$ cat src/rtl/sound_pkg.sv
// ---------------------------------------------------------------------------
// sound_pkg
// Shared constants for the sound frame sequencer and its neighbours.
//   VOL_W / DAT_W / SUM_W : widths of the mulacc volume, sample and sum buses
//   MULACC_LAT            : clocks from a LOAD cycle until the mulacc raises
//                           ready (timeout reference for benches only)
//   IDLE..STORE           : sequencer FSM state encoding
// ---------------------------------------------------------------------------
package sound_pkg;

    localparam int VOL_W      = 6;
    localparam int DAT_W      = 8;
    localparam int SUM_W      = 16;
    localparam int MULACC_LAT = 17;

    typedef logic [2:0] state_t;

    localparam state_t IDLE  = 3'd0;
    localparam state_t LOAD  = 3'd1;
    localparam state_t GUARD = 3'd2;
    localparam state_t WAIT  = 3'd3;
    localparam state_t STORE = 3'd4;

endpackage

$ cat src/rtl/sound_mulacc_seq_if.sv
// ---------------------------------------------------------------------------
// sound_mulacc_seq_if
// Bus between the frame sequencer and the sound_mulacc serial MAC.
//   mac_vol     : channel volume (unsigned)        sequencer -> mulacc
//   mac_dat     : channel sample byte              sequencer -> mulacc
//   mac_inv7b   : bit-7 inversion mode             sequencer -> mulacc
//   mac_load    : one-clock start of a multiply    sequencer -> mulacc
//   mac_clr_sum : restart the accumulator on load  sequencer -> mulacc
//   mac_ready   : result available                 mulacc -> sequencer
//   mac_sum     : running accumulator              mulacc -> sequencer
// Modports: master = sequencer side, slave = mulacc side.
// ---------------------------------------------------------------------------
interface sound_mulacc_seq_if;
    import sound_pkg::*;

    logic [VOL_W-1:0] mac_vol;
    logic [DAT_W-1:0] mac_dat;
    logic             mac_inv7b;
    logic             mac_load;
    logic             mac_clr_sum;
    logic             mac_ready;
    logic [SUM_W-1:0] mac_sum;

    modport master (
        output mac_vol, mac_dat, mac_inv7b, mac_load, mac_clr_sum,
        input  mac_ready, mac_sum
    );

    modport slave (
        input  mac_vol, mac_dat, mac_inv7b, mac_load, mac_clr_sum,
        output mac_ready, mac_sum
    );

endinterface

$ cat src/rtl/sound_mulacc_seq.sv
// ---------------------------------------------------------------------------
// sound_mulacc_seq
// Frame sequencer time-sharing one sound_mulacc across NUM_CH channels.
// On each start tick it walks channels 0..NUM_CH-1, presents each channel's
// volume/sample to the mulacc, pulses load and waits for ready. Channels in
// the lower half accumulate into the left sum, the upper half into the right.
//
// Ports:
//   clock, reset : system clock, synchronous active-high reset
//   start        : one-clock sample tick that begins a frame
//   mode_inv7b   : global bit-7 inversion mode forwarded to the mulacc
//   ch_en        : per-channel enable (disabled channel uses volume 0)
//   ch_sel       : channel currently addressed in the register file
//   ch_vol/ch_dat: combinational read data for ch_sel
//   mac          : mulacc bus (master side)
//   out_l/out_r  : latched left/right frame sums
//   frame_done   : one-clock pulse when out_l/out_r have been updated
//   busy         : frame in progress
//   overrun      : sticky, start seen while a frame was in progress
// ---------------------------------------------------------------------------
module sound_mulacc_seq
    import sound_pkg::*;
#(
    parameter int NUM_CH = 8,
    parameter int CW     = 3
) (
    input  logic                 clock,
    input  logic                 reset,
    input  logic                 start,
    input  logic                 mode_inv7b,
    input  logic [NUM_CH-1:0]    ch_en,
    output logic [CW-1:0]        ch_sel,
    input  logic [VOL_W-1:0]     ch_vol,
    input  logic [DAT_W-1:0]     ch_dat,
    sound_mulacc_seq_if.master   mac,
    output logic [SUM_W-1:0]     out_l,
    output logic [SUM_W-1:0]     out_r,
    output logic                 frame_done,
    output logic                 busy,
    output logic                 overrun
);

    localparam logic [CW-1:0] RIGHT_FIRST = CW'(NUM_CH / 2);
    localparam logic [CW-1:0] LEFT_LAST   = CW'(NUM_CH / 2 - 1);
    localparam logic [CW-1:0] LAST_SEL    = CW'(NUM_CH - 1);

    state_t           state_q, state_d;
    logic [CW-1:0]    sel_q, sel_d;
    logic [VOL_W-1:0] vol_q, vol_d;
    logic [DAT_W-1:0] dat_q, dat_d;
    logic             inv_q, inv_d;
    logic             load_q, load_d;
    logic             clr_q, clr_d;
    logic [SUM_W-1:0] out_l_q, out_l_d;
    logic [SUM_W-1:0] out_r_q, out_r_d;
    logic             done_q, done_d;
    logic             busy_q, busy_d;
    logic             overrun_q, overrun_d;

    // State and registered outputs
    always_ff @(posedge clock) begin
        if (reset) begin
            state_q   <= IDLE;
            sel_q     <= '0;
            vol_q     <= '0;
            dat_q     <= '0;
            inv_q     <= 1'b0;
            load_q    <= 1'b0;
            clr_q     <= 1'b0;
            out_l_q   <= '0;
            out_r_q   <= '0;
            done_q    <= 1'b0;
            busy_q    <= 1'b0;
            overrun_q <= 1'b0;
        end else begin
            state_q   <= state_d;
            sel_q     <= sel_d;
            vol_q     <= vol_d;
            dat_q     <= dat_d;
            inv_q     <= inv_d;
            load_q    <= load_d;
            clr_q     <= clr_d;
            out_l_q   <= out_l_d;
            out_r_q   <= out_r_d;
            done_q    <= done_d;
            busy_q    <= busy_d;
            overrun_q <= overrun_d;
        end
    end

    // Next-state logic
    always_comb begin
        state_d = state_q;
        case (state_q)
            IDLE:    if (start) state_d = LOAD;
            LOAD:    state_d = GUARD;
            // mac_load is high during GUARD, so ready still shows the previous
            // channel's result here; the mulacc drops it on this cycle's edge.
            GUARD:   state_d = WAIT;
            WAIT:    if (mac.mac_ready) state_d = (sel_q == LAST_SEL) ? STORE : LOAD;
            STORE:   state_d = IDLE;
            default: state_d = IDLE;
        endcase
    end

    // Next values of the registered outputs
    always_comb begin
        sel_d     = sel_q;
        vol_d     = vol_q;
        dat_d     = dat_q;
        inv_d     = inv_q;
        load_d    = 1'b0;
        clr_d     = 1'b0;
        out_l_d   = out_l_q;
        out_r_d   = out_r_q;
        done_d    = 1'b0;
        busy_d    = busy_q;
        // Any start outside IDLE (STORE included) is an overrun.
        overrun_d = overrun_q | (start && (state_q != IDLE));

        case (state_q)
            IDLE: begin
                if (start) begin
                    sel_d  = '0;
                    busy_d = 1'b1;
                end
            end
            LOAD: begin
                load_d = 1'b1;
                vol_d  = ch_en[sel_q] ? ch_vol : '0;
                dat_d  = ch_dat;
                inv_d  = mode_inv7b;
                // Each half starts a fresh accumulation on its first channel.
                clr_d  = (sel_q == '0) || (sel_q == RIGHT_FIRST);
            end
            WAIT: begin
                if (mac.mac_ready) begin
                    if (sel_q == LEFT_LAST) begin
                        out_l_d = mac.mac_sum;
                    end
                    if (sel_q == LAST_SEL) begin
                        // Right sum lands together with frame_done in STORE.
                        out_r_d = mac.mac_sum;
                        done_d  = 1'b1;
                        busy_d  = 1'b0;
                    end else begin
                        sel_d = sel_q + CW'(1);
                    end
                end
            end
            STORE: begin
                sel_d = '0;
            end
            default: ;
        endcase
    end

    assign ch_sel          = sel_q;
    assign mac.mac_vol     = vol_q;
    assign mac.mac_dat     = dat_q;
    assign mac.mac_inv7b   = inv_q;
    assign mac.mac_load    = load_q;
    assign mac.mac_clr_sum = clr_q;
    assign out_l           = out_l_q;
    assign out_r           = out_r_q;
    assign frame_done      = done_q;
    assign busy            = busy_q;
    assign overrun         = overrun_q;

endmodule

$ cat src/flat_wrapper.sv
// flat-port wrapper written by rule: the top's interface ports become plain ports
module sound_mulacc_seq_flat import sound_pkg::*;
#(
    parameter int NUM_CH = 8,
    parameter int CW     = 3
)
  (clock, reset, start, mode_inv7b, ch_en, ch_sel, ch_vol, ch_dat, out_l, out_r, frame_done, busy, overrun, mac_mac_vol, mac_mac_dat, mac_mac_inv7b, mac_mac_load, mac_mac_clr_sum, mac_mac_ready, mac_mac_sum);
  sound_mulacc_seq_if mac_i ();
  input  logic clock;
  input  logic reset;
  input  logic start;
  input  logic mode_inv7b;
  input  logic [NUM_CH-1:0] ch_en;
  output logic [CW-1:0] ch_sel;
  input  logic [VOL_W-1:0] ch_vol;
  input  logic [DAT_W-1:0] ch_dat;
  output logic [SUM_W-1:0] out_l;
  output logic [SUM_W-1:0] out_r;
  output logic frame_done;
  output logic busy;
  output logic overrun;
  output wire logic [$bits(mac_i.mac_vol)-1:0] mac_mac_vol;
  output wire logic [$bits(mac_i.mac_dat)-1:0] mac_mac_dat;
  output wire logic [$bits(mac_i.mac_inv7b)-1:0] mac_mac_inv7b;
  output wire logic [$bits(mac_i.mac_load)-1:0] mac_mac_load;
  output wire logic [$bits(mac_i.mac_clr_sum)-1:0] mac_mac_clr_sum;
  input wire logic [$bits(mac_i.mac_ready)-1:0] mac_mac_ready;
  input wire logic [$bits(mac_i.mac_sum)-1:0] mac_mac_sum;
  assign mac_mac_vol = mac_i.mac_vol;
  assign mac_mac_dat = mac_i.mac_dat;
  assign mac_mac_inv7b = mac_i.mac_inv7b;
  assign mac_mac_load = mac_i.mac_load;
  assign mac_mac_clr_sum = mac_i.mac_clr_sum;
  assign mac_i.mac_ready = mac_mac_ready;
  assign mac_i.mac_sum = mac_mac_sum;
  sound_mulacc_seq #(.NUM_CH(NUM_CH), .CW(CW)) u_core (.clock(clock), .reset(reset), .start(start), .mode_inv7b(mode_inv7b), .ch_en(ch_en), .ch_sel(ch_sel), .ch_vol(ch_vol), .ch_dat(ch_dat), .mac(mac_i), .out_l(out_l), .out_r(out_r), .frame_done(frame_done), .busy(busy), .overrun(overrun));
endmodule
$ cat config.mk
export PLATFORM = asap7
export DESIGN_NAME = sound_mulacc_seq_flat
export DESIGN_NICKNAME = d
export VERILOG_FILES = /design/src/rtl/sound_pkg.sv /design/src/rtl/sound_mulacc_seq_if.sv /design/src/rtl/sound_mulacc_seq.sv /design/src/flat_wrapper.sv
export SDC_FILE = /design/constraint.sdc
export NUM_CORES = 1
export LEC_CHECK = 0
export ABC_AREA = 0
export ABC_CLOCK_PERIOD_IN_PS = 380
export BUFFER_PORTS_ARGS = -buffer_cell BUFx3_ASAP7_75t_R
export CAP_MARGIN = 20
export CORE_MARGIN = 2
export CORE_UTILIZATION = 25
export CORNER = BC
export DETAILED_ROUTE_END_ITERATION = 10
export PLACE_DENSITY = 0.56
export SYNTH_ARGS = -nofsm -noshare
export SYNTH_HDL_FRONTEND = slang
export SYNTH_SLANG_ARGS = --single-unit
$ cat constraint.sdc
# times in ps, capacitances in fF
create_clock -name clock -period 380 [get_ports clock]
set_input_delay 19 -clock clock [delete_from_list [all_inputs] [get_ports clock]]
set_output_delay 19 -clock clock [all_outputs]
set_load 1 [all_outputs]
Yosys cells after proc, flatten, opt, wreduce, memory -nomap -nowiden
Index checks and enable logic that the tools add are counted.
{ "totals": {"latch_bits": 0, "elab_cells": 60, "output_inout_bits": 55, "mem_bits_rw": 0, "mem_bits_ro": 0, "n_memories": 0, "reg_bits": 58, "input_bits": 43} }
{ "op_classes": {"bitwise": 4, "n_mux": 17, "reduce_logical": 14, "eq_ne": 11, "add_sub_neg": 1, "order_cmp": 1, "n_shift": 0, "div": 0, "multipliers": 0} }
{ "op_table": {"columns": ["op", "count"], "rows": [
  ["$mux W3", 6],
  ["$pmux W3 S4", 1],
  ["$eq A3 B2 Y1 const B", 3],
  ["$eq A3 B3 Y1 const B", 3],
  ["$pmux W3 S3", 1],
  ["$reduce_and A4 Y1", 2],
  ["$logic_not A3 Y1", 2],
  ["$mux W1", 6],
  ["$mux W6", 1],
  ["$ne A2 B2 Y1 const B", 3],
  ["$reduce_and A3 Y1", 2],
  ["$reduce_bool A3 Y1", 2],
  ["$lt A3 B4 Y1 const B", 1],
  ["$add A3 B1 Y3 const B", 1],
  ["$bmux W1 S3", 1],
  ["$eq A3 B1 Y1 const B", 1],
  ["$not A1 Y1", 3],
  ["$reduce_or A3 Y1", 1],
  ["$ne A2 B1 Y1 const B", 1],
  ["$pmux W1 S2", 1],
  ["$reduce_and A2 Y1", 1],
  ["$reduce_bool A2 Y1", 1],
  ["$reduce_or A2 Y1", 1],
  ["$logic_and A1 B1 Y1", 1],
  ["other kinds (2)", 2]
]} }

Longest topological paths before layout
Gate-level depths: netlist of run 1.
{ "logic_depth": {"word_depth": 4, "mapped_depth": 6, "ltp_nobuf": 5} }

Worst setup path after synthesis of run 1
Ideal clock, no wire load.
{ "synth_timing": {"path_type": "register to register", "start": "register u_core.state_q[0]", "end": "register u_core.out_r_q[10] (netlist: u_core.out_r[10])", "t_required_ps": 369.9, "setup_ps": 10.1, "arrival_time_ps": 180.2, "path_buffers": 1, "synth_period_minus_slack_ps": 190.3, "stages_incl_launch_ff": 6, "path_slack_ps": 189.7, "path_cell_list": "DFFHQNx1 > OR2x6 > OR3x2 > OR4x2 > BUFx6f > OA211x2"} }
{ "synth_between": {"elab_chain_len": 2} }
{ "synth_rtl": {"columns": ["element", "line", "text"], "rows": [
  ["start, declared", "sound_mulacc_seq.sv:47", "state_t state_q, state_d;"],
  ["start signal, assigned", "sound_mulacc_seq.sv:76", "state_q <= state_d;"],
  ["$eq A3 B2 Y1", "sound_mulacc_seq.sv:121", "case (state_q)"],
  ["$reduce_and A3 Y1 (no line)", null, null],
  ["end signal, assigned", "sound_mulacc_seq.sv:84", "out_r_q <= out_r_d;"],
  ["end, declared", "sound_mulacc_seq.sv:55", "logic [SUM_W-1:0] out_r_q, out_r_d;"]
]} }
No other way between the ends.
A chain may end at the register's enable or synchronous reset.

Worst setup path in the final report of run 1
{ "layout_timing": {"start": "register u_core.sel_q[0] (netlist: u_core.ch_sel[0])", "end": "register u_core.out_l_q[3] (netlist: u_core.out_l[3])"} }
{ "layout_between": {"elab_chain_len": 2} }
{ "layout_rtl": {"columns": ["element", "line", "text"], "rows": [
  ["start, declared", "sound_mulacc_seq.sv:48", "logic [CW-1:0] sel_q, sel_d;"],
  ["start signal, assigned", "sound_mulacc_seq.sv:77", "sel_q <= sel_d;"],
  ["$eq A3 B2 Y1", "sound_mulacc_seq.sv:138", "if (sel_q == LEFT_LAST) begin"],
  ["$reduce_and A3 Y1 (no line)", null, null],
  ["end signal, assigned", "sound_mulacc_seq.sv:83", "out_l_q <= out_l_d;"],
  ["end, declared", "sound_mulacc_seq.sv:54", "logic [SUM_W-1:0] out_l_q, out_l_d;"]
]} }
No other way between the ends.

==> results of run 1 <==
through the flow:
stage / setup WS [ps] / hold slack [ps] / total power, mW / instances / cell area [sq um]
after global placement: 167 / 31.0 / 0.480 / 447 / 45.5
after global routing: 152 / 0.195 / 0.699 / 505 / 50.4
after detailed placement: 164 / 31.2 / 0.481 / 447 / 45.5
after floorplan: 190 / 14.9 / 0.427 / 279 / 35.7
after CTS: 165 / 1.95 / 0.682 / 505 / 50.4
final: 166 / 3.62 / 0.676 / 505 / 50.4
sequential cells by signal, summed over array words and instances (netlist names):
| signal | cells |
|---|---|
| u_core.out_l | 16 |
| u_core.out_r | 16 |
| u_core.mac.mac_dat | 8 |
| u_core.mac.mac_vol | 6 |
| u_core.ch_sel | 3 |
| u_core.state_q | 3 |
| u_core.busy | 1 |
| u_core.frame_done | 1 |
| u_core.mac.mac_clr_sum | 1 |
| u_core.mac.mac_inv7b | 1 |
| u_core.mac.mac_load | 1 |
| u_core.overrun | 1 |
cell type report:
type                            instances  area, sq um
Fill cell                             699         87.5
Sequential cell                        58         16.9
Multi-Input combinational cell        141         14.7
Timing Repair Buffer                  142         11.8
Inverter                               63         2.77
Tap cell                               86         2.51
Clock buffer                           12         1.50
Clock inverter                          3        0.248
worst max-delay path, stage by stage (launching register included):
cell      delay [ps]
DFFHQNx1          62
NOR2x1            24
AND4x1            19
BUFx3             27
NAND2x2           38
OA211x2           28
synth_stat cells (all sizes together):
cell type,n
AO32,6
AND3,1
AND5,1
OR3,8
DFFHQN,58
OA33,1
NAND2,12
AO33,1
AND4,2
AOI211,2
OAI21,1
AND2,10
AO21,37
OA21,4
XNOR2,1
OA211,42
OR4,1
AOI21,3
INV,63
NOR2,6
BUF,17
OR2,2
worst paths after layout:
kind,startpoint,to,slack (ps)
max,u_core.ch_sel[0],u_core.out_l[3],166
min,mac_mac_sum[0],u_core.out_l[0],4
max reg2reg,u_core.ch_sel[0],u_core.out_l[3],166
min reg2reg,u_core.mac.mac_vol[1],u_core.mac.mac_vol[1],44
power by group through the flow:
| stage | logic [mW] | clock network, mW | registers [mW] |
|---|---|---|---|
| floorplan | 0.126 | 0 | 0.301 |
| global placement | 0.177 | 0 | 0.303 |
| detailed placement | 0.178 | 0 | 0.303 |
| CTS | 0.190 | 0.198 | 0.295 |
| global route | 0.198 | 0.205 | 0.296 |
| finish | 0.187 | 0.194 | 0.295 |
logic make-up (layout without fill, tap and decap cells):
logic type	after synthesis	count (layout)	share of synthesized area (%)
compound gates	97	97	29.0
buf+inv	80	220	11.5
xor+xnor	1	1	0.450
simple gates	43	43	11.6
flops	58	58	47.4
per-layer routing:
layer  part of all wire [%]  GRT usage [%]
M7                        0              0
M6                        0              0
M5                      8.5           2.91
M4                      7.4           2.03
M3                       49           9.42
M2                       35           9.01
==> results.cfg, run 1 <==
[clocking]
cts-htree-levels = 3
cts_made_buffers = 9
clk_latency_ps = 45
cts_tree = done
postCtsSetupRepairBufs = 0
clock-sinks = 58
cts_resized = 0
cts.clk_slew.worst_paths_ps = 17
clockBufferDepth = 2
cts-root-buf = BUFx4
hold_buffers = 43

[synth]
yosysUniqueCellTypes = 29
yosys-top-cells-area = DFFHQNx1, OA211x2, AO21x1, INVx1, BUFx2
ys_ff_latch = 58
syn_nets = 322
synth_top_area_cell = DFFHQNx1
synth_top_area_share_pct = 47.4
yosys_warnings = 1
synthCells = 279
avgSynthCellArea_sq_um = 0.128
yosysSeqAreaShare_pct = 47.4
syn_area_sq_um = 35.7

[power_and_ir_drop]
power_switching_mw = 0.190
clock_power_share_pct = 28.7
vdd_drop_max_v = 0.00213
leakagePower_nw = 34.9
combPwrFrac_pct = 27.7
p_sw_share_pct = 28.1
p_int_mw = 0.486
seq_power_share_pct = 43.6
power_per_cell_area_nw_per_um2 = 13400

[global_routing]
overflow = 0
grt_max_degree = 45
grt_pass1_wl_mm = 1.49
grt_pass1_vias = 2849
grtUsageTotal_pct = 4.76

[sta]
setup-violations-final = 0
hold_viol_final = 0
fin_setup_tns_ps = 0
maxSlewHeadroom_pct = 42.6
fin_worst_skew_ps = 2.22
timing.final.max_slew_violations = 0
clock.fmax_ghz = 4.67
worst_slew_pin_slew_ps = 184
rsz0062_at_grt = no
period_share_pct = 56.3
period_needed_ps = 214

[die]
die-area_sq_um = 254
die_w_um = 15.9
initial_core_util_pct = 25.9
placementRows = 43
core_sq_um = 138
die_h_um = 15.9
ios = 98

[route]
wl_per_cell_um = 1.95
viasPerCell = 5.90
drc = 0
wirelength_um = 985
detail-route-antenna-nets = 0
wl_m3_um = 480
wl_m4_um = 73
dr.pass1.iters = 4
via_count = 2981
drt_iter0_drc = 67
wl_m2_um = 347

[setup_path]
critical_path.max_fanout = 32
worstPathRequired_ps = 418
reg2reg_depth = 5
crit_type = reg -> reg
endpoint_kind = flop
startpoint_type = flop
critPathArrivalTime_ps = 252

[cells_and_area]
layout_common_cells = BUFx3, INVx1, DFFHQNx1
fin_util_pct = 36.5
syn2layout_area_growth_pct = 41.2
diodes = 0
layout_commonest_cell = BUFx3
fin_nets = 458
drive_above_1_share_pct = 53.7

[place]
port_buffers = 97
hpwl_um = 739
gp_congestion = 0.547

[worst_hold_path]
hp-class = in -> reg
whs_path_depth = 3

[status]
status = finished, final reports clean

[run]
maxCapViolCount = 0
(Power assumes the default switching activity.)
==> run 2: changes to the inputs <==
ABC_AREA = 1   (was 0)
ABC_CLOCK_PERIOD_IN_PS = 200   (was 380)
PLACE_DENSITY = 0.55   (was 0.56)
clock period = 200 ps   (was 380 ps; I/O delays follow)
==> run 2 against run 1 <==
Compared with the run above: synthesized area grew 15%; sequential cell count is the same; register-to-register slack lost 150 ps; largest cell class is now multi-input combinational cells.
==> results.cfg, run 2 <==
[synth]
yosys-top-cells-area = DFFHQNx1, AOI21x1, OA21x2, INVx1, OAI21x1
synth_ff_type = DFFHQNx1
synth_comb_area_leader = compound AO/OA/AOI/OAI gates
synth_top_area_share_pct = 41.3
syn_area_sq_um = 40.9
synth_top_area_cell = DFFHQNx1
yosysUniqueCellTypes = 25
synth_adder_area_share_pct = 0
ys_ff_latch = 58
yosys_warnings = 1
avgSynthCellArea_sq_um = 0.126
yosys.area_share.xor_xnor_pct = 0.392
synth_common_cells = INVx1, DFFHQNx1, AOI21x1
syn_nets = 367
async_flop_share_pct = 0
synth_compound_area_share_pct = 32.9
yosysMostFrequentCell = INVx1
yosysSeqAreaShare_pct = 41.3
yosys.area_share.simple_pct = 11.4
synthCells = 324

[die]
core_sq_um = 158
die-area_sq_um = 282
initial_core_util_pct = 25.9
die_w_um = 16.8
die_h_um = 16.8
ios = 98
placementRows = 46

[cells_and_area]
fin_nets = 549
nFillCells = 794
layout_common_cells = BUFx3, BUFx2, INVx1
final-instance-count-excl-fill = 603
drive_above_1_share_pct = 50.5
syn2layout_area_growth_pct = 43.6
diodes = 0
layout_commonest_cell = BUFx3

[route]
drc = 0
drt_iter0_drc = 61
via_count = 3249
viasPerCell = 5.39
detail-route-antenna-nets = 0
wirelength_um = 998
wl_per_cell_um = 1.66
dr.pass1.iters = 4

[setup_path]
crit_path_frequent_cell = OAI21x1
startpoint_type = flop
r2r_setup_slack_ps = 13
cp_slowest_cell = DFFHQNx1
max_stage_delay_ps = 52
critPathArrivalTime_ps = 219
endpoint_kind = flop
critical_path.max_fanout = 8
path_cells = NOR2x2 > NAND2x2 > BUFx3 > OAI21x1 > INVx1 > OAI21x1 > AOI21x1
worstPathRequired_ps = 232
crit_type = reg -> reg

[place]
dp_cells = 507
port_buffers = 97
gp_congestion = 0.547
hpwl_um = 776

[sta]
rsz0062_at_grt = no
clock.fmax_ghz = 5.34
maxSlewHeadroom_pct = 71.3
hold_viol_final = 0
worst_slew_pin_slew_ps = 91.9
period_needed_ps = 187
fin_worst_skew_ps = 2.65
hold_slack_ps = 1.82
fin_setup_tns_ps = 0
setup-violations-final = 0
timing.final.max_slew_violations = 0
period_share_pct = 93.7

[power_and_ir_drop]
power_per_cell_area_nw_per_um2 = 19300
leakagePower_nw = 37.6
power.total_mw = 1.14
vdd_drop_max_v = 0.00376

[clocking]
cts-root-buf = BUFx4
cts.clk_slew.worst_paths_ps = 15
clock-sinks = 58
cts_resized = 0
cts_made_buffers = 9
clockBufferDepth = 2
clk_latency_ps = 45
cts_tree = done
cts-htree-levels = 3

[worst_hold_path]
hp-class = in -> reg

[global_routing]
grt_pass1_vias = 3231
grtUsageTotal_pct = 4.42
overflow = 0
grt_pass1_wl_mm = 1.62
grt_max_degree = 33

[status]
status = finished, final reports clean

[run]
maxCapViolCount = 0
==> run 2: cell count changes after synthesis, sizes merged, moves of 5 or more <==
cell / previous run / this run
AOI21: 3 / 47
AO32: 6 / 0
NAND3: 0 / 5
OA211: 42 / 0
OAI21: 1 / 30
OA21: 4 / 37
AO21: 37 / 8
OR3: 8 / 0
NOR2: 6 / 12
INV: 63 / 84
==> run 2: kinds of logic after synthesis <==
| kind of cell | count (synthesis) |
|---|---|
| simple gates | 41 |
| xor+xnor | 1 |
| compound gates | 122 |
| flops | 58 |
| buf+inv | 102 |
==> run 2: path summary, 6_finish.rpt <==
check	depth (start not counted)	startpoint	endpoint
setup / recovery	7	u_core.state_q[1]	u_core.ch_sel[1]
hold / removal	5	mac_mac_sum[9]	u_core.out_r[9]
setup reg to reg	7	u_core.state_q[1]	u_core.ch_sel[1]
hold reg to reg	3	u_core.busy	u_core.busy
==> run 2: area by class of cell <==
class | count | area, sq um | share of cell area, %
clock inverter | 1 | 0.0729 | 0.124
inverter | 84 | 3.70 | 6.30
tap | 92 | 2.68 | 4.56
sequential | 58 | 16.9 | 28.8
multi-input combinational | 164 | 18.3 | 31.1
timing repair buffer | 189 | 15.5 | 26.4
clock buffer | 15 | 1.60 | 2.73
==> run 2: report_power, final <==
group	switching, mW	internal (mW)
Clock	0.161	0.186
Combinational	0.141	0.150
Sequential	0.0143	0.483
Total	0.316	0.819
==> run 2: worst max-delay path, delay by kind of cell (launching register included) <==
kind	cells	cell delay (ps)
buf+inv	2	47
compound gates	3	38
simple gates	2	34
flops	1	52
==> run 2: repair_timing <==
action,4_1_cts,5_1_grt
hold endpoints to repair,51,2
hold buffers,78,2
setup buffers,0,0
==> run 2: stage by stage <==
step                      instance area (sq um)  setup slack [ps]  util (%)
final                                      58.8              12.6      37.2
after global routing                       58.8              6.92      37.2
after CTS                                  58.7              13.8      37.1
after detailed placement                   51.3              18.0      32.4
after global placement                     51.3              20.1      32.4
after floorplan                            40.9              16.5         -
==> run 2: per-layer routing <==
metal	vias to the layer above	global-route usage (%)	wire length (um)
M1	1371	-	-
M2	1676	9.71	431
M3	154	7.91	427
M4	48	2.32	99
M5	0	1.79	40
M6	0	0	0
M7	-	0	0
==> run 3: changes to the inputs <==
RECOVER_POWER = 50   (was default)
==> run 3 against run 2 <==
Compared with the run above: final cell count unchanged; worst setup slack improved by 2.3 ps; register-to-register slack gained 2 ps; via count is essentially flat; sequential power about the same; sequential cell count stayed put; cell area fell by 1.4%; non-clock buffer count unchanged; utilization down 0.52 points; clock skew about the same; first-iteration DRC count stayed put; critical path type unchanged; largest power group unchanged; highest routed layer unchanged.
==> results.cfg, run 3 (synthesis gave the netlist of run 2 again) <==
[status]
status = finished, final reports clean

[clocking]
clk_latency_ps = 45
cts-root-buf = BUFx4
clockBufferDepth = 2
cts_resized = 0
clock-sinks = 58
cts_tree = done
cts.clk_slew.worst_paths_ps = 15
cts-htree-levels = 3
cts_made_buffers = 9
hold_buffers = 78
postCtsSetupRepairBufs = 0

[route]
wirelength_mm = 1.00
drc = 0
dr.pass1.iters = 4
viasPerCell = 5.39
detail-route-antenna-nets = 0
via_count = 3248
drt_iter0_drc = 61
wl_per_cell_um = 1.66

[die]
die_w_um = 16.8
core_sq_um = 158
die_h_um = 16.8
ios = 98
placementRows = 46
die-area_sq_um = 282
initial_core_util_pct = 25.9

[sta]
hold_viol_final = 0
setup-violations-final = 0
rsz0062_at_grt = no
fin_setup_tns_ps = 0
clock.fmax_ghz = 5.40
maxSlewHeadroom_pct = 71.3
worst_slew_pin_slew_ps = 91.8
period_share_pct = 92.5
fin_worst_skew_ps = 2.62
period_needed_ps = 185
timing.final.max_slew_violations = 0

[cells_and_area]
drive_above_1_share_pct = 50.3
layout_common_cells = BUFx2, INVx1, DFFHQNx1
layout_commonest_cell = BUFx2
final-instance-count-excl-fill = 603
syn2layout_area_growth_pct = 41.6
nFillCells = 816
fin_nets = 549
fin_util_pct = 36.6
diodes = 0

[place]
hpwl_um = 776
port_buffers = 97
dp_cells = 507
gp_congestion = 0.547

[setup_path]
endpoint_kind = flop
worstPathRequired_ps = 242
crit_type = reg -> reg
startpoint_type = flop
critPathArrivalTime_ps = 227
critical_path.max_fanout = 15

[power_and_ir_drop]
power_per_cell_area_nw_per_um2 = 19400
vdd_drop_max_v = 0.00376
power.total_mw = 1.13
leakagePower_nw = 35.9

[global_routing]
overflow = 0
grt_pass1_vias = 3231
grt_pass1_wl_mm = 1.62
grt_max_degree = 33
grtUsageTotal_pct = 4.42

[worst_hold_path]
hp-class = in -> reg

[run]
maxCapViolCount = 0
run 3: cell types whose count changed in the layout (fill, tap and decap cells not counted):
cell    previous run  this run
BUFx2             83       135
NOR2x2             2         1
BUFx3            106        54
NOR2x1            10        11
run 3: report_power, final:
part | leakage, nW | internal (mW) | switching, mW
Sequential | 9.51 | 0.483 | 0.0143
Combinational | 25.2 | 0.141 | 0.140
Clock | 1.27 | 0.186 | 0.161
run 3: area by class of cell:
cell class | count | area, sq um | area share [%]
inverters | 84 | 3.70 | 6.39
flip-flops and latches | 58 | 16.9 | 29.2
clock inverters | 1 | 0.0729 | 0.126
repair buffers | 189 | 14.8 | 25.5
well taps | 92 | 2.68 | 4.63
multi-input cells | 164 | 18.2 | 31.4
clock buffers | 15 | 1.60 | 2.77
run 3: per-layer routing:
metal	global-route usage [%]	wire length, um
M6	0	0
M4	2.32	98
M5	1.79	41
M7	0	0
M3	7.91	428
M2	9.71	435
run 3: path summary, 6_finish.rpt:
path | startpoint | endpoint | slack (ps) | cells after the start
worst max-delay path | u_core.state_q[1] | u_core.out_l[0] | 15 | 7
worst min-delay path | mac_mac_sum[9] | u_core.out_r[9] | 2 | 5
worst max register to register | u_core.state_q[1] | u_core.out_l[0] | 15 | 7
worst min register to register | u_core.busy | u_core.busy | 45 | 3
run 3: stage by stage:
step / hold WS [ps] / area (sq um) / setup WS [ps]
global placement: 22.2 / 51.3 / 20.1
finish: 1.89 / 58.0 / 14.9
CTS: 0.122 / 58.7 / 13.8
floorplan: 10.2 / 40.9 / 16.5
global route: 0.0247 / 58.0 / 6.35
detailed placement: 22.5 / 51.3 / 18.0
run 3: worst max-delay path: stages, from the launching register on:
cell and delay (ps):
DFFHQNx1 52, NOR2x2 20, NAND2x2 12, NOR2x1 19, NAND2x2 26, BUFx6f 24, AOI21x1 8, OA21x2 16
